File: config.mk
export PLATFORM = asap7
export DESIGN_NAME = rx_multilane_flat
export DESIGN_NICKNAME = d
export VERILOG_FILES = /design/src/rtl/rx_multilane_pkg.sv /design/src/rtl/rx_multilane_if.sv /design/src/rtl/rx_fifo.sv /design/src/rtl/rx_multilane.sv /design/src/flat_wrapper.sv
export SDC_FILE = /design/constraint.sdc
export NUM_CORES = 1
export LEC_CHECK = 0
export ABC_AREA = 1
export BUFFER_PORTS_ARGS = -buffer_cell BUFx2_ASAP7_75t_R
export CAP_MARGIN = 20
export CORE_MARGIN = 0.75
export CORE_UTILIZATION = 40
export CORNER = TC
export DETAILED_ROUTE_END_ITERATION = 16
export GPL_TIMING_DRIVEN = 0
export HOLD_SLACK_MARGIN = 3.0
export SETUP_SLACK_MARGIN = 5.0
export SLEW_MARGIN = 10
export SYNTH_ARGS = -nofsm -noshare
export SYNTH_HDL_FRONTEND = slang
export SYNTH_HIERARCHICAL = 1
export SYNTH_MINIMUM_KEEP_SIZE = 0
export SYNTH_SLANG_ARGS = --single-unit
File: constraint.sdc
# times in ps, capacitances in fF
create_clock -name clk -period 710 [get_ports clk]
set_input_delay 71 -clock clk [delete_from_list [all_inputs] [get_ports clk]]
set_output_delay 71 -clock clk [all_outputs]
set_load 2 [all_outputs]
File: src/rtl/rx_multilane_pkg.sv
// Shared definitions for the multi-lane flit receiver: flit field sizes,
// receiver FSM states and small elaboration-time helpers.
package rx_multilane_pkg;

  localparam int HDR_SZ         = 2;
  localparam int PL_SZ          = 8;
  localparam int ADDR_SZ        = 4;
  localparam int FLIT_W_DEFAULT = HDR_SZ + PL_SZ + ADDR_SZ;

  typedef enum logic [1:0] {
    RX_IDLE = 2'd0,
    RX_DATA = 2'd1,
    RX_PAR  = 2'd2
  } rx_state_e;

  function automatic int ceil_div(input int a, input int b);
    return (a + b - 1) / b;
  endfunction

  // Width of a counter/pointer addressing n items; never below one bit.
  function automatic int width_of(input int n);
    return (n > 1) ? $clog2(n) : 1;
  endfunction

endpackage

File: src/rtl/rx_multilane_if.sv
// Link/consumer-side signal bundle of the flit receiver. The slave modport is
// the receiver; the master modport is the transmitter plus downstream consumer.
interface rx_multilane_if
  import rx_multilane_pkg::*;
#(
  parameter int LANES  = 1,
  parameter int FLIT_W = FLIT_W_DEFAULT,
  parameter int OCC_W  = 2
);

  logic [LANES-1:0]  serial_in;
  logic              channel_busy;
  logic              valid;
  logic              item_read;
  logic [FLIT_W-1:0] parallel_out;
  logic              parity_err;
  logic [OCC_W-1:0]  occupancy;

  modport master (
    output serial_in, item_read,
    input  channel_busy, valid, parallel_out, parity_err, occupancy
  );

  modport slave (
    input  serial_in, item_read,
    output channel_busy, valid, parallel_out, parity_err, occupancy
  );

endinterface

File: src/rtl/rx_fifo.sv
// Synchronous FIFO for received flits: any DEPTH, wrapping pointers, head
// forced to zero while empty, simultaneous read and write at any fill level.
module rx_fifo
  import rx_multilane_pkg::*;
#(
  parameter int DEPTH  = 2,
  parameter int FLIT_W = FLIT_W_DEFAULT
) (
  input  logic                       clk,
  input  logic                       reset,
  input  logic                       wr_en,
  input  logic [FLIT_W-1:0]          wr_data,
  input  logic                       rd_en,
  output logic [FLIT_W-1:0]          head,
  output logic [$clog2(DEPTH+1)-1:0] occupancy,
  output logic                       not_empty
);

  localparam int OCC_W = $clog2(DEPTH + 1);
  localparam int PTR_W = width_of(DEPTH);

  logic [FLIT_W-1:0] mem_q [DEPTH];
  logic [PTR_W-1:0]  wr_ptr_q, wr_ptr_d;
  logic [PTR_W-1:0]  rd_ptr_q, rd_ptr_d;
  logic [OCC_W-1:0]  occ_q, occ_d;
  logic              do_wr, do_rd;

  function automatic logic [PTR_W-1:0] bump(input logic [PTR_W-1:0] p);
    return (p == PTR_W'(DEPTH - 1)) ? '0 : p + 1'b1;
  endfunction

  // NOTE: every signal written here gets a default first so no latch is inferred.
  always_comb begin
    do_rd    = rd_en && (occ_q != '0);
    do_wr    = wr_en && ((occ_q != OCC_W'(DEPTH)) || do_rd);
    wr_ptr_d = do_wr ? bump(wr_ptr_q) : wr_ptr_q;
    rd_ptr_d = do_rd ? bump(rd_ptr_q) : rd_ptr_q;
    unique case ({do_wr, do_rd})
      2'b10:   occ_d = occ_q + 1'b1;
      2'b01:   occ_d = occ_q - 1'b1;
      default: occ_d = occ_q;
    endcase
  end

  // NOTE: state updates use non-blocking assignments so all flops sample together.
  always_ff @(posedge clk) begin
    if (reset) begin
      wr_ptr_q <= '0;
      rd_ptr_q <= '0;
      occ_q    <= '0;
    end else begin
      wr_ptr_q <= wr_ptr_d;
      rd_ptr_q <= rd_ptr_d;
      occ_q    <= occ_d;
    end
  end

  // NOTE: storage is not reset; the empty-head mux hides stale entries.
  always_ff @(posedge clk) begin
    if (do_wr) mem_q[wr_ptr_q] <= wr_data;
  end

  assign not_empty = (occ_q != '0);
  assign occupancy = occ_q;
  assign head      = not_empty ? mem_q[rd_ptr_q] : '0;

endmodule

File: src/rtl/rx_multilane.sv
// Serial flit receiver: LANES-wide link with start-bit framing, optional even
// parity beat, and a DEPTH-entry output FIFO with busy back-pressure upstream.
module rx_multilane
  import rx_multilane_pkg::*;
#(
  parameter int    FLIT_W    = FLIT_W_DEFAULT,
  parameter int    LANES     = 1,
  parameter int    DEPTH     = 2,
  parameter bit    PARITY_EN = 1'b0,
  parameter bit    DROP_BAD  = 1'b1,
  parameter int    routerid  = -1,
  parameter string port      = "unknown"
) (
  input logic           clk,
  input logic           reset,
  rx_multilane_if.slave bus
);

  localparam int BEATS  = ceil_div(FLIT_W, LANES);
  localparam int BEAT_W = width_of(BEATS);
  localparam int OCC_W  = $clog2(DEPTH + 1);

  if (FLIT_W < 1 || LANES < 1 || LANES > FLIT_W || DEPTH < 1) begin : g_bad_cfg
    $error("rx_multilane: illegal FLIT_W/LANES/DEPTH combination");
  end
  if (routerid < -1 || port == "") begin : g_bad_tag
    $error("rx_multilane: malformed debug tag");
  end

  rx_state_e         state_q, state_d;
  logic [BEAT_W-1:0] beat_q, beat_d;
  logic [FLIT_W-1:0] asm_q, asm_d;
  logic              perr_q, perr_d;
  logic              wr_en;
  logic [FLIT_W-1:0] wr_data;
  logic [OCC_W-1:0]  occ;
  logic              full;
  logic              head_valid;
  logic [FLIT_W-1:0] head;

  assign full = (occ == OCC_W'(DEPTH));

  always_comb begin
    state_d = state_q;
    beat_d  = beat_q;
    asm_d   = asm_q;
    perr_d  = 1'b0;
    wr_en   = 1'b0;
    wr_data = asm_q;
    unique case (state_q)
      RX_IDLE: begin
        // A start bit is only taken when the FIFO can hold the finished flit.
        if (bus.serial_in[0] && !full) begin
          state_d = RX_DATA;
          beat_d  = '0;
          asm_d   = '0;
        end
      end
      RX_DATA: begin
        for (int i = 0; i < FLIT_W; i++) begin
          if (BEAT_W'(i / LANES) == beat_q) asm_d[i] = bus.serial_in[i % LANES];
        end
        if (beat_q == BEAT_W'(BEATS - 1)) begin
          if (PARITY_EN) begin
            state_d = RX_PAR;
          end else begin
            state_d = RX_IDLE;
            wr_en   = 1'b1;
            wr_data = asm_d;
          end
        end else begin
          beat_d = beat_q + 1'b1;
        end
      end
      RX_PAR: begin
        state_d = RX_IDLE;
        perr_d  = (bus.serial_in[0] != ^asm_q);
        wr_en   = !(perr_d && DROP_BAD);
      end
      default: state_d = RX_IDLE;
    endcase
  end

  always_ff @(posedge clk) begin
    if (reset) begin
      state_q <= RX_IDLE;
      beat_q  <= '0;
      asm_q   <= '0;
      perr_q  <= 1'b0;
    end else begin
      state_q <= state_d;
      beat_q  <= beat_d;
      asm_q   <= asm_d;
      perr_q  <= perr_d;
    end
  end

  rx_fifo #(
    .DEPTH  (DEPTH),
    .FLIT_W (FLIT_W)
  ) u_fifo (
    .clk       (clk),
    .reset     (reset),
    .wr_en     (wr_en),
    .wr_data   (wr_data),
    .rd_en     (bus.item_read),
    .head      (head),
    .occupancy (occ),
    .not_empty (head_valid)
  );

  assign bus.channel_busy = (state_q != RX_IDLE) || full;
  assign bus.valid        = head_valid;
  assign bus.parallel_out = head;
  assign bus.occupancy    = occ;
  assign bus.parity_err   = perr_q;

endmodule
File: src/flat_wrapper.sv
// flat-port wrapper written by rule: the top's interface ports become plain ports
module rx_multilane_flat import rx_multilane_pkg::*;
#(
  parameter int    FLIT_W    = FLIT_W_DEFAULT,
  parameter int    LANES     = 1,
  parameter int    DEPTH     = 2,
  parameter bit    PARITY_EN = 1'b0,
  parameter bit    DROP_BAD  = 1'b1,
  parameter int    routerid  = -1,
  parameter string port      = "       "
)
  (clk, reset, bus_serial_in, bus_item_read, bus_channel_busy, bus_valid, bus_parallel_out, bus_parity_err, bus_occupancy);
  rx_multilane_if #(.LANES(LANES), .FLIT_W(FLIT_W)) bus_i ();
  input logic clk;
  input logic reset;
  input wire logic [$bits(bus_i.serial_in)-1:0] bus_serial_in;
  input wire logic [$bits(bus_i.item_read)-1:0] bus_item_read;
  output wire logic [$bits(bus_i.channel_busy)-1:0] bus_channel_busy;
  output wire logic [$bits(bus_i.valid)-1:0] bus_valid;
  output wire logic [$bits(bus_i.parallel_out)-1:0] bus_parallel_out;
  output wire logic [$bits(bus_i.parity_err)-1:0] bus_parity_err;
  output wire logic [$bits(bus_i.occupancy)-1:0] bus_occupancy;
  assign bus_i.serial_in = bus_serial_in;
  assign bus_i.item_read = bus_item_read;
  assign bus_channel_busy = bus_i.channel_busy;
  assign bus_valid = bus_i.valid;
  assign bus_parallel_out = bus_i.parallel_out;
  assign bus_parity_err = bus_i.parity_err;
  assign bus_occupancy = bus_i.occupancy;
  rx_multilane #(.FLIT_W(FLIT_W), .LANES(LANES), .DEPTH(DEPTH), .PARITY_EN(PARITY_EN), .DROP_BAD(DROP_BAD), .routerid(routerid), .port(port)) u_core (.clk(clk), .reset(reset), .bus(bus_i));
endmodule
# After elaboration in Yosys (flattened, before gate mapping)
# Memory sizes are Yosys's and may differ from the RTL's. A register that Yosys moved wholly into a read port is not among the register bits.
# Cells that the tools add are included.
[totals]
mem_count = 1
ram_bits = 28
inputBits = 4
elab_cells = 90
ff_bits = 25
output_inout_bits = 19
[memory_table]
columns = ["memory", "words", "word_bits", "read_ports", "rd_clocked_by_memory_dff", "wr", "line", "text"]
rows = [
  ["u_core.u_fifo.mem_q", 2, 14, 1, 1, 1, "rx_fifo.sv:22", "logic [FLIT_W-1:0] mem_q [DEPTH];"],
]
[classes]
n_mux = 34
eq_ne = 24
add_sub_neg = 5
n_reduce_logical = 18
bitwise = 1
[op_table]
columns = ["cell", "count"]
rows = [
  ["14-bit 2-to-1 mux", 4],
  ["14-bit case mux with 2 select lines", 1],
  ["4-bit equality test, first input constant", 6],
  ["1-bit 2-to-1 mux", 21],
  ["3-bit by 4-bit equality test with 1-bit output, first input constant", 4],
  ["14-bit XOR reduction", 1],
  ["2-bit by 4-bit equality test with 1-bit output, first input constant", 2],
  ["4-bit 2-to-1 mux", 2],
  ["2-bit case mux with 2 select lines", 2],
  ["4-bit case mux with 2 select lines", 1],
  ["2-bit nonzero test", 4],
  ["2-bit equality test, second input constant", 3],
  ["4-bit by 1-bit adder with 4-bit output, second input constant", 1],
  ["1-bit by 4-bit equality test with 1-bit output, first input constant", 1],
  ["2-bit by 1-bit equality test with 1-bit output, second input constant", 2],
  ["4-bit equality test, second input constant", 1],
  ["4-bit logical NOT", 1],
  ["2-bit 2-to-1 mux", 2],
  ["2-bit by 1-bit inequality test with 1-bit output, second input constant", 2],
  ["2-bit inequality test, second input constant", 2],
  ["2-bit AND reduction", 2],
  ["1-bit logical AND", 3],
  ["3-bit AND reduction", 1],
  ["1-bit adder, second input constant", 2],
  ["9 further kinds", 11],
]

# Longest topological paths before layout
# Gate-level depths: netlist of run 1.
[depth]
ltp_word = 7
mapped_depth = 10
depth_no_buf = 8

# Cells and area by module
# The synthesis of run 1 kept the hierarchy.
[by_module_without_submodules]
columns = ["module", "area_each_um2", "n_inst", "cells_per_inst", "seq_area_each_um2"]
rows = [
  ["rx_fifo", 22.643, 1, 172, 9.623],
  ["rx_multilane", 20.383, 1, 160, 5.540],
]

# Worst setup path before layout of run 1
# Ideal clock, no wire load.
[synth_path]
path_kind = "register to register"
from = "register u_core.beat_q[0]"
to = "memory u_core/u_fifo/mem_q[0][10] in the netlist's numbering"
setup_ps = 18.0
t_arrival_ps = 298.4
path_stages_with_launch = 9
setup_slack_ps = 393.7
t_required_ps = 692.0
synth_period_minus_slack_ps = 316.3
n_path_buf = 1
cell_sequence = "DFFHQNx1 -> INVx2 -> NAND2x2 -> NOR3x2 -> INVx1 -> AOI21x1 -> NAND2x2 -> BUFx3 -> OA21x2"
[synth_via]
elab_chain_len = 6
elab_cells_between_ends = 10
cone_classes = "eq/ne (2); mux (7); reduce/logical (1)"
[synth_lines]
columns = ["item", "line", "text"]
rows = [
  ["from (decl)", "rx_multilane.sv:31", "logic [BEAT_W-1:0] beat_q, beat_d;"],
  ["from (signal assigned)", "rx_multilane.sv:92", "beat_q <= beat_d;"],
  ["4-bit equality test", "rx_multilane.sv:63", "if (beat_q == BEAT_W'(BEATS - 1)) begin"],
  ["1-bit 2-to-1 mux", "rx_multilane.sv:63", ""],
  ["1-bit case mux with 2 select lines", "rx_multilane.sv:50", "unique case (state_q)"],
  ["via u_core.wr_en", "rx_multilane.sv:34", "logic wr_en;"],
  ["1-bit logical AND", "rx_fifo.sv:35", "do_wr = wr_en && ((occ_q != OCC_W'(DEPTH)) || do_rd);"],
  ["1-bit 2-to-1 mux", "rx_fifo.sv:60", "if (do_wr) mem_q[wr_ptr_q] <= wr_data;"],
  ["1-bit 2-to-1 mux (not written as such)", "rx_fifo.sv:60", ""],
  ["to (decl)", "rx_fifo.sv:22", ""],
]
# The timed path passes the listed nets, and every way through them passes these cells.

# Worst setup path in the final report of run 1
[layout_path]
from = "register u_core.u_fifo.occ_q[0], in the netlist u_core/u_fifo/occupancy[0]"
to = "output bus_parallel_out[8]"
[layout_via]
elab_chain_len = 2
[layout_lines]
columns = ["item", "line", "text"]
rows = [
  ["from (decl)", "rx_fifo.sv:25", "logic [OCC_W-1:0] occ_q, occ_d;"],
  ["from (signal assigned)", "rx_fifo.sv:50", "occ_q <= '0;"],
  ["from (signal assigned)", "rx_fifo.sv:54", "occ_q <= occ_d;"],
  ["2-bit nonzero test", "rx_fifo.sv:63", "assign not_empty = (occ_q != '0);"],
  ["14-bit 2-to-1 mux", "rx_fifo.sv:65", "assign head = not_empty ? mem_q[rd_ptr_q] : '0;"],
  ["to (decl)", "flat_wrapper.sv:20", "output wire logic [$bits(bus_i.parallel_out)-1:0] bus_parallel_out;"],
]
# No other way between the ends.

==> impl_metrics.csv, run 1 <==
group,metric,value,unit
floorplanning,core,106,sq um
clock_network,clockBufferDepth,2,
clock_network,cts_root_buffer,"BUFx2",
place,gp_congestion,0.518,
worst_setup_path,crit_top_cell,"BUFx2",
worst_setup_path,path_class,"reg -> out",
place,port_buffers,21,
power,p_int,101,uW
route,ant_nets,0,
timing,setup_violations,0,
final_layout,antennaDiodeCount,0,
power,swShare,27.3,%
timing,fmax,2690,MHz
clock_network,cts_made_buffers,5,
worst_setup_path,crit_path_start,"u_core/u_fifo/occupancy[0]$_SDFFE_PP0P_",
route,m4_length,44,microns
route,top_layer,"M5",
power,ir_drop,0.000959,V
global_route,track_usage,6.69,%
route,route.m3.wl,339,microns
route,drtIter0Drc,42,
worst_setup_path,cp_cell_sequence,"NAND2x1 -> BUFx2 -> OA211x2 -> BUFx2",
final_layout,layout.cells.non_filler,437,
power,pwr-share-clk,28.7,%
floorplanning,rows,38,
global_route,grt_pass1_wl,1.17,mm
synthesis,syn_avg_cell_area,0.130,sq um
place,dp_cells,429,
route,vias,2628,
timing,min_period,371,ps
timing,rsz0062_at_grt,"false",
global_route,first_global_vias,2387,
route,wl_m2,315,microns
final_layout,nets,364,
power,switchingPower,37.8,uW
clock_network,htree_levels,2,
synthesis,syn-num-nets,336,
synthesis,ys_top_cells_by_count,"DFFHQNx1, NAND2x1, AOI21x1",
route,via_per_inst,6.01,
power,pwr_density_cell,2920,mW/mm^2
final_layout,final_cell_area,47.4,sq um
power,cellLeakagePower,45.8,nW
route,wl_per_cell,1.63,microns
synthesis,ys_top_cells_by_area,"DFFHQNx1, AOI21x1, NAND2x1",
floorplanning,ios,23,
clock_network,cts_setup_buffers,0,
final_layout,multi_input_area,23.6,sq um
worst_setup_path,max_stage_delay,87,ps
clock_network,insertion_delay,60,ps
worst_setup_path,slowest_stage,"DFFHQNx1",
worst_setup_path,r2r-start,"u_core/beat_q[0]$_SDFFE_PP0P_",
synthesis,synth_cell_types,28,
worst_setup_path,arrival,300,ps
power,combPwrFrac,8.7,%
route,drtPass1Iterations,2,
timing,worst_pin_slew,81.1,ps
timing,final_hold_viol_count,0,
clock_network,cts_resized,0,
clock_network,cts.sinks,52,
floorplanning,dieArea,141,sq um
final_layout,area_growth,10.2,%
timing,skew,6.11,ps
clock_network,cts_tree,"done",
timing,maxSlewViolCount,0,
route,wl,711,microns
global_route,overflow,0,
final_layout,fin_util,44.8,%
worst_setup_path,required,639,ps
timing,fin_setup_tns,0,ps
timing,fin_crit_sh,52.3,%
final_layout,drive_above_1_share,27.4,%
timing,relSlewSlack,74.7,%
worst_setup_path,worstSetupEndpointType,"primary output",
floorplanning,start_util,40.7,%
floorplanning,die_h,11.9,microns
route,drc_errors,0,
synthesis,seq_area_frac_synth,35.2,%
floorplanning,dieWidth,11.9,microns
clock_network,cts_hold_buf,0,
synthesis,synth_top_area_cell,"DFFHQNx1",
synthesis,synth-async-reset-ratio,0,%
place,postPlaceCellArea,46.8,sq um
global_route,grt_start_max_net_pins,17,
synthesis,synth_top_cell_area_share,35.2,%
synthesis,syn_inst,332,
job,maxCapViolations,0,
synthesis,ys_seq_elements,52,
clock_network,clk_pin_slew,47,ps
synthesis,yosys_warnings,34,
worst_hold_path,hold_class,"in -> reg",
outcome,outcome,"finished clean",
power,seqPwrFrac,62.6,%
worst_hold_path,hp-start,"reset",
synthesis,syn_area,43.0,sq um
synthesis,synth_flop_cell,"DFFHQNx1",
worst_setup_path,cp_max_fo,10,
final_layout,fillCellCount,573,
final_layout,regArea,15.2,sq um
place,dp_hpwl,548,microns
worst_setup_path,crit_path_start_kind,"register",
## power groups by stage
stage | registers, mW | logic [mW] | clock network, mW
3_5_place_dp | 0.0908 | 0.0122 | 0
5_1_grt | 0.0869 | 0.0128 | 0.0435
4_1_cts | 0.0868 | 0.0122 | 0.0412
2_1_floorplan | 0.0908 | 0.0103 | 0
3_3_place_gp | 0.0908 | 0.0122 | 0
6_report | 0.0868 | 0.0121 | 0.0398
## worst max-delay path: cells and delay by family, from the launching register on
family                 cells  cell delay (ps)
AO/OA/AOI/OAI              1               42
buffers and inverters      2               66
flip-flops                 1               87
AND/OR/NAND/NOR            1               43
## layer usage
layer	track usage [%]	vias up
M1	-	1123
M2	16.4	1405
M3	13.0	80
M4	1.69	20
M5	1.57	0
M6	0	0
M7	0	-
## logic make-up after synthesis
group	share of synthesized area, %
and+or+nand+nor	27.0
AOI/OAI and AO/OA	27.8
buffers and inverters	9.86
DFF	35.2
other	0.102
## cell usage in the layout, fill, tap and decap left out, types with 2 or more instances in the layout
cell type   n
AOI21x1    50
AND3x1      2
OA211x2    14
NOR2x1     24
INVx2       3
BUFx4f      3
NAND2x2     6
AO21x1      3
NOR3x1     14
BUFx3       2
BUFx12f     2
OAI21x1    19
BUFx6f      3
BUFx2      35
INVx5       2
INVx1      41
OA21x2     18
NAND3x1     3
NAND2x1    52
DFFHQNx1   52
NOR2x2      4
INVx3       3
## stage by stage
stage | hold WS (ps) | total power, mW | worst slack (ps)
after global placement | 52.6 | 0.103 | 364
after detailed placement | 53.2 | 0.103 | 362
after global routing | 18.8 | 0.143 | 322
after floorplan | 51.4 | 0.101 | 394
final | 22.4 | 0.139 | 339
after CTS | 19.6 | 0.140 | 336
## final timing paths
path / end / slack [ps] / cells after the start
min: u_core/u_fifo/occupancy[0]$_SDFFE_PP0P_ / 22 / 2
max reg2reg: u_core/u_fifo/mem_q[0][13]$_DFFE_PP_ / 358 / 8
max: bus_parallel_out[8] / 339 / 4
min reg2reg: u_core/u_fifo/mem_q[1][8]$_DFFE_PP_ / 51 / 1
## area by class of cell
class                   instances  share of cell area, %
clock inverters                 2                  0.369
flip-flops and latches         52                   32.0
inverters                      47                   4.67
well taps                      76                   4.67
clock buffers                   6                   1.01
multi-input cells             214                   49.7
tie cells                       1                 0.0922
repair buffers                 21                   3.23
plain buffers                  18                   4.27
## flip-flops by register name, summed over array words and instances (netlist names), named ones only
signal and flops:
u_core/beat_q 4, u_core/u_fifo/wr_ptr_q 1, u_core/u_fifo/mem_q 28, u_core/u_fifo/rd_ptr_q 1, u_core/state_q 1, u_core/asm_q 14
u_core/u_fifo/occupancy 2
No activity file was read; power rests on OpenSTA's default activity.
==> run 2, diff against run 1 <==
- ABC_AREA: 1 -> 0
- clock period: 710 -> 350 ps (I/O delays scaled with it)
==> run 2 against run 1 <==
Total power increased by 140%. Combinational power rose by 48%. Cell count fell by 8.7%. Clock power grew to 3.4 times the previous value. Wire length decreased by 3.7%. Non-clock buffer count increased by 6. Worst hold slack got worse by 12 ps. Clock skew fell by 0.61 ps. Final area shrank 7.9%. Largest power group unchanged. Highest routed layer unchanged. Core utilization grew 1.2 points.
==> impl_metrics.csv, run 2 <==
group,metric,value,unit
final_layout,antennaDiodeCount,0,
synthesis,yosys_warnings,34,
synthesis,ys_top_cells_by_area,"DFFHQNx1, OA21x2, NAND2x1",
clock_network,clk_pin_slew,50,ps
global_route,overflow,0,
worst_setup_path,required,315,ps
worst_hold_path,hp-start,"reset",
worst_setup_path,reg2regPathDepth,8,
synthesis,synth_top_cell_area_share,39.3,%
synthesis,ys_top_cells_by_count,"DFFHQNx1, INVx1, OA21x2",
final_layout,largestRegisters,"u_core/u_fifo/mem_q: 28 flops, u_core/asm_q: 14 flops, u_core/beat_q: 4 flops",
synthesis,synth_flop_cell,"DFFHQNx1",
timing,setup_ws,35.1,ps
worst_setup_path,critical_path.top_delay_family,"flip-flops",
final_layout,largest_reg_flops,28,
clock_network,cts_tree,"done",
floorplanning,dieArea,128,sq um
timing,final_hold_viol_count,0,
route,vias,2559,
final_layout,drive_above_1_share,38.2,%
timing,fin_crit_sh,90.0,%
route,drtIter0Drc,36,
worst_setup_path,cp_max_fo,10,
synthesis,synth.most_common_cell,"DFFHQNx1",
synthesis,seq_area_frac_synth,39.3,%
clock_network,insertion_delay,59,ps
global_route,first_global_vias,2305,
power,cellLeakagePower,45.9,nW
worst_setup_path,worstSetupEndpointType,"primary output",
final_layout,fin_util,46.0,%
global_route,grt_use_m4,1.70,%
route,via_per_inst,6.41,
clock_network,htree_levels,2,
synthesis,syn_area,38.6,sq um
final_layout,regArea,15.2,sq um
synthesis,synth_top_area_cell,"DFFHQNx1",
timing,relSlewSlack,79.0,%
final_layout,final_common_cell,"DFFHQNx1",
route,drtPass1Iterations,3,
final_layout,area_growth,13.3,%
timing,setup_violations,0,
clock_network,cts.sinks,52,
worst_setup_path,cp_num_buf_inv,2,
floorplanning,ios,23,
timing,skew,5.49,ps
place,dp_hpwl,505,microns
worst_setup_path,path_class,"reg -> out",
global_route,grtUsagem2,16.1,%
global_route,grt_start_max_net_pins,17,
floorplanning,core,95.0,sq um
timing,fmax,3180,MHz
timing,min_period,315,ps
worst_setup_path,r2r_end,"u_core/u_fifo/mem_q[1][5]$_DFFE_PP_",
timing,rsz0062_at_grt,"false",
worst_setup_path,slowest_stage,"DFFHQNx1",
worst_hold_path,worstHoldEndpoint,"u_core/u_fifo/occupancy[0]$_SDFFE_PP0P_",
job,maxCapViolations,0,
final_layout,final_cell_mix,"DFFHQNx1, BUFx2, INVx1",
clock_network,cts_made_buffers,5,
worst_setup_path,r2r_slack,63,ps
clock_network,cts_root_buffer,"BUFx2",
floorplanning,start_util,40.6,%
worst_setup_path,max_stage_delay,83,ps
place,port_buffers,21,
outcome,outcome,"finished clean",
synthesis,synth_cell_types,34,
synthesis,syn-num-nets,300,
global_route,busiest_layer,"M2",
place,pre_cts_ws,71.1,ps
timing,maxSlewViolCount,0,
route,wl,685,microns
worst_setup_path,arrival,280,ps
final_layout,regMostFlops,"u_core/u_fifo/mem_q",
final_layout,nets,330,
synthesis,ys_seq_elements,52,
global_route,grt_pass1_wl,1.10,mm
floorplanning,rows,36,
timing,fin_setup_tns,0,ps
timing,worst_pin_slew,67.2,ps
place,gp_congestion,0.548,
floorplanning,dieWidth,11.3,microns
route,ant_nets,0,
floorplanning,die_h,11.3,microns
clock_network,cts_setup_buffers,0,
worst_hold_path,hold_class,"in -> reg",
global_route,track_usage,6.74,%
power,pwr_density_cell,7570,mW/mm^2
final_layout,fillCellCount,486,
synthesis,syn_avg_cell_area,0.130,sq um
worst_hold_path,hold_depth,4,
power,ir_drop,0.00252,V
synthesis,syn_inst,296,
worst_setup_path,crit_path_start_kind,"register",
clock_network,clockBufferDepth,2,
worst_setup_path,r2r-start,"u_core/beat_q[2]$_SDFFE_PP0P_",
route,drc_errors,0,
global_route,grtUsagem3,13.5,%
route,wl_per_cell,1.72,microns
synthesis,synth-async-reset-ratio,0,%
worst_setup_path,cp_cell_sequence,"NAND2x1 -> BUFx3 -> OA211x2 -> BUFx2",
final_layout,multi_input_area,19.1,sq um
-- run 2: cell families after synthesis --
logic type,synth area share (%)
xor+xnor,0.832
other cells,0.113
simple gates,21.0
compound gates,27.8
buf+inv,11.0
flops,39.3
-- run 2: through the flow --
step / hold slack (ps) / power (mW) / cell area, sq um / instances
after floorplan: 30.7 / 0.198 / 38.5 / 296
after global placement: 51.9 / 0.202 / 42.2 / 389
after detailed placement: 51.6 / 0.202 / 42.2 / 389
after CTS: 9.68 / 0.331 / 43.7 / 399
after global routing: 8.65 / 0.337 / 43.7 / 399
final: 10.6 / 0.331 / 43.7 / 399
-- run 2: area by class of cell --
| class | count | share of cell area, % |
|---|---|---|
| multi-input cells | 181 | 43.8 |
| flip-flops and latches | 52 | 34.7 |
| plain buffers | 22 | 5.47 |
| well taps | 72 | 4.81 |
| inverters | 40 | 4.21 |
| repair buffers | 23 | 3.84 |
| clock buffers | 8 | 3.10 |
| tie cells | 1 | 0.100 |
-- run 2: tightest hold or removal path: stages --
cell and delay [ps]:
BUFx2 13, BUFx2 18, BUFx2 17, AOI211x1 8
-- run 2: timing repair --
item                      CTS  global route
hold buffers                2             0
gates resized for setup     0             0
hold endpoints to repair    4             0
-- run 2: layer usage --
| layer | part of all wire, % | wire, microns | vias up |
|---|---|---|---|
| M7 | 0 | 0 | - |
| M6 | 0 | 0 | 0 |
| M3 | 48 | 331 | 89 |
| M4 | 5.5 | 38 | 15 |
| M1 | - | - | 1067 |
| M5 | 1.5 | 10 | 0 |
| M2 | 44 | 304 | 1388 |
-- run 2: how the worst max path moves through the flow --
stage                                                 start                                    to  slack, ps  cells after the start
finish              u_core/u_fifo/occupancy[1]$_SDFFE_PP0P_                   bus_parallel_out[3]         35                      4
global route        u_core/u_fifo/occupancy[1]$_SDFFE_PP0P_                  bus_parallel_out[10]         22                      4
CTS                 u_core/u_fifo/occupancy[1]$_SDFFE_PP0P_                   bus_parallel_out[3]         33                      4
detailed placement            u_core/beat_q[2]$_SDFFE_PP0P_   u_core/u_fifo/mem_q[1][5]$_DFFE_PP_         71                      8
global placement              u_core/beat_q[2]$_SDFFE_PP0P_   u_core/u_fifo/mem_q[1][5]$_DFFE_PP_         71                      8
floorplan                     u_core/beat_q[2]$_SDFFE_PP0P_  u_core/u_fifo/mem_q[0][13]$_DFFE_PP_         93                      9
-- run 2: power breakdown --
part | switching (mW) | internal [mW] | total [mW]
Sequential | 0.000789 | 0.175 | 0.176
Combinational | 0.0114 | 0.00654 | 0.0179
Clock | 0.0604 | 0.0763 | 0.137
==> run 3, diff against run 2 <==
- PLACE_DENSITY_LB_ADDON: default -> 0.2
==> run 3 against run 2 <==
Via count up 2.2%. Clock power down 21%. Die area unchanged. Non-clock buffer count unchanged. Critical endpoint is now bus_parallel_out[4]. Largest cell class unchanged. Fmax down 0.85%.
==> impl_metrics.csv, run 3 (same netlist as run 2, synthesis figures left out) <==
group,metric,value,unit
timing,maxSlewViolCount,0,
worst_setup_path,path_class,"reg -> out",
final_layout,drive_above_1_share,38.2,%
clock_network,cts_made_buffers,5,
floorplanning,die_h,11.3,microns
power,p_int,228,uW
clock_network,clockBufferDepth,2,
power,seqPwrFrac,58.3,%
final_layout,final_common_cell,"DFFHQNx1",
timing,fin_setup_tns,0,ps
global_route,grtUsagem3,13.5,%
power,swShare,24.4,%
final_layout,multi_input_area,19.1,sq um
timing,worst_pin_slew,70.0,ps
place,port_buffers,21,
outcome,outcome,"finished clean",
clock_network,cts_root_buffer,"BUFx2",
global_route,grtUsagem2,16.5,%
route,wl,681,microns
worst_setup_path,crit_path_start_kind,"register",
timing,fmax,3150,MHz
worst_hold_path,hold_class,"in -> reg",
clock_network,cts_setup_buffers,0,
worst_setup_path,cp_max_fo,10,
route,drtIter0Drc,71,
final_layout,fin_util,45.6,%
place,pre_cts_ws,71.1,ps
timing,skew,5.88,ps
route,drc_errors,0,
final_layout,largestRegisters,"u_core/u_fifo/mem_q: 28 flops, u_core/asm_q: 14 flops, u_core/beat_q: 4 flops",
timing,fin_crit_sh,90.7,%
clock_network,cts_resized,0,
floorplanning,ios,23,
worst_setup_path,arrival,283,ps
power,pwr_density_cell,6970,mW/mm^2
job,maxCapViolations,0,
worst_setup_path,worstSetupEndpointType,"primary output",
worst_setup_path,required,315,ps
global_route,busiest_layer,"M2",
final_layout,antennaDiodeCount,0,
floorplanning,core,95.0,sq um
route,wl_per_cell,1.71,microns
final_layout,regMostFlops,"u_core/u_fifo/mem_q",
clock_network,clk_pin_slew,55,ps
place,gp_congestion,0.531,
clock_network,cts_tree,"done",
route,ant_nets,0,
place,postPlaceCellArea,42.2,sq um
final_layout,fillCellCount,517,
power,cellLeakagePower,45.3,nW
timing,rsz0062_at_grt,"false",
route,via_per_inst,6.55,
final_layout,largest_reg_flops,28,
floorplanning,rows,36,
worst_hold_path,hp-start,"bus_item_read",
power,combPwrFrac,5.9,%
timing,setup_violations,0,
clock_network,cts_hold_buf,2,
clock_network,htree_levels,2,
final_layout,regArea,15.2,sq um
power,switchingPower,73.6,uW
timing,setup_ws,32.4,ps
global_route,grt_start_max_net_pins,18,
global_route,grt_use_m4,1.77,%
final_layout,nets,330,
final_layout,final_cell_mix,"DFFHQNx1, BUFx2, INVx1",
place,dp_hpwl,512,microns
worst_setup_path,r2r-start,"u_core/beat_q[2]$_SDFFE_PP0P_",
power,pwr-share-clk,35.7,%
global_route,overflow,0,
clock_network,insertion_delay,59,ps
floorplanning,dieArea,128,sq um
global_route,track_usage,6.80,%
worst_setup_path,crit_path_start,"u_core/u_fifo/occupancy[1]$_SDFFE_PP0P_",
floorplanning,dieWidth,11.3,microns
route,vias,2615,
timing,min_period,318,ps
power,ir_drop,0.00246,V
clock_network,cts.sinks,52,
global_route,grt_pass1_wl,1.12,mm
timing,final_hold_viol_count,0,
floorplanning,start_util,40.6,%
global_route,first_global_vias,2387,
final_layout,final_cell_area,43.3,sq um
route,drtPass1Iterations,2,
final_layout,area_growth,12.4,%
timing,relSlewSlack,78.1,%
==> run 3: final timing paths <==
check        cells past startpoint                                  end  slack [ps]
min                              3                             register           9
max                              4                  bus_parallel_out[4]          32
min reg2reg                      1        u_core/asm_q[10]$_SDFFE_PP0P_          53
max reg2reg                      8  u_core/u_fifo/mem_q[1][4]$_DFFE_PP_          63
==> run 3: power by group through the flow <==
stage,Combinational (mW),Clock [mW],Sequential [mW]
global route,0.0188,0.114,0.176
global placement,0.0175,0,0.184
finish,0.0179,0.108,0.176
detailed placement,0.0175,0,0.184
floorplan,0.0142,0,0.184
CTS,0.0179,0.110,0.176
==> run 3: cell type report <==
cell class | count | area share (%)
plain buffers | 22 | 5.52
clock buffers | 6 | 1.85
clock inverters | 2 | 0.438
inverters | 40 | 4.24
multi-input cells | 181 | 44.1
flip-flops and latches | 52 | 35.0
well taps | 72 | 4.85
tie cells | 1 | 0.101
repair buffers | 23 | 3.87
==> run 3: stage by stage <==
stage	hold WS, ps	std cells	power, mW
after floorplan	30.7	296	0.198
after global placement	51.7	389	0.202
after detailed placement	52.1	389	0.202
after CTS	9.04	399	0.304
after global routing	6.65	399	0.309
final	8.74	399	0.302
==> run 3: per-layer routing <==
layer,part of all wire (%),wire [microns]
M3,48,324
M7,0,0
M6,0,0
M2,47,317
M5,1.3,9
M4,4.4,30
==> run 3: worst max-delay path: stages, from the launching register on <==
cell and delay [ps]:
DFFHQNx1 83, NAND2x1 50, BUFx3 38, OA211x2 29
BUFx2 21
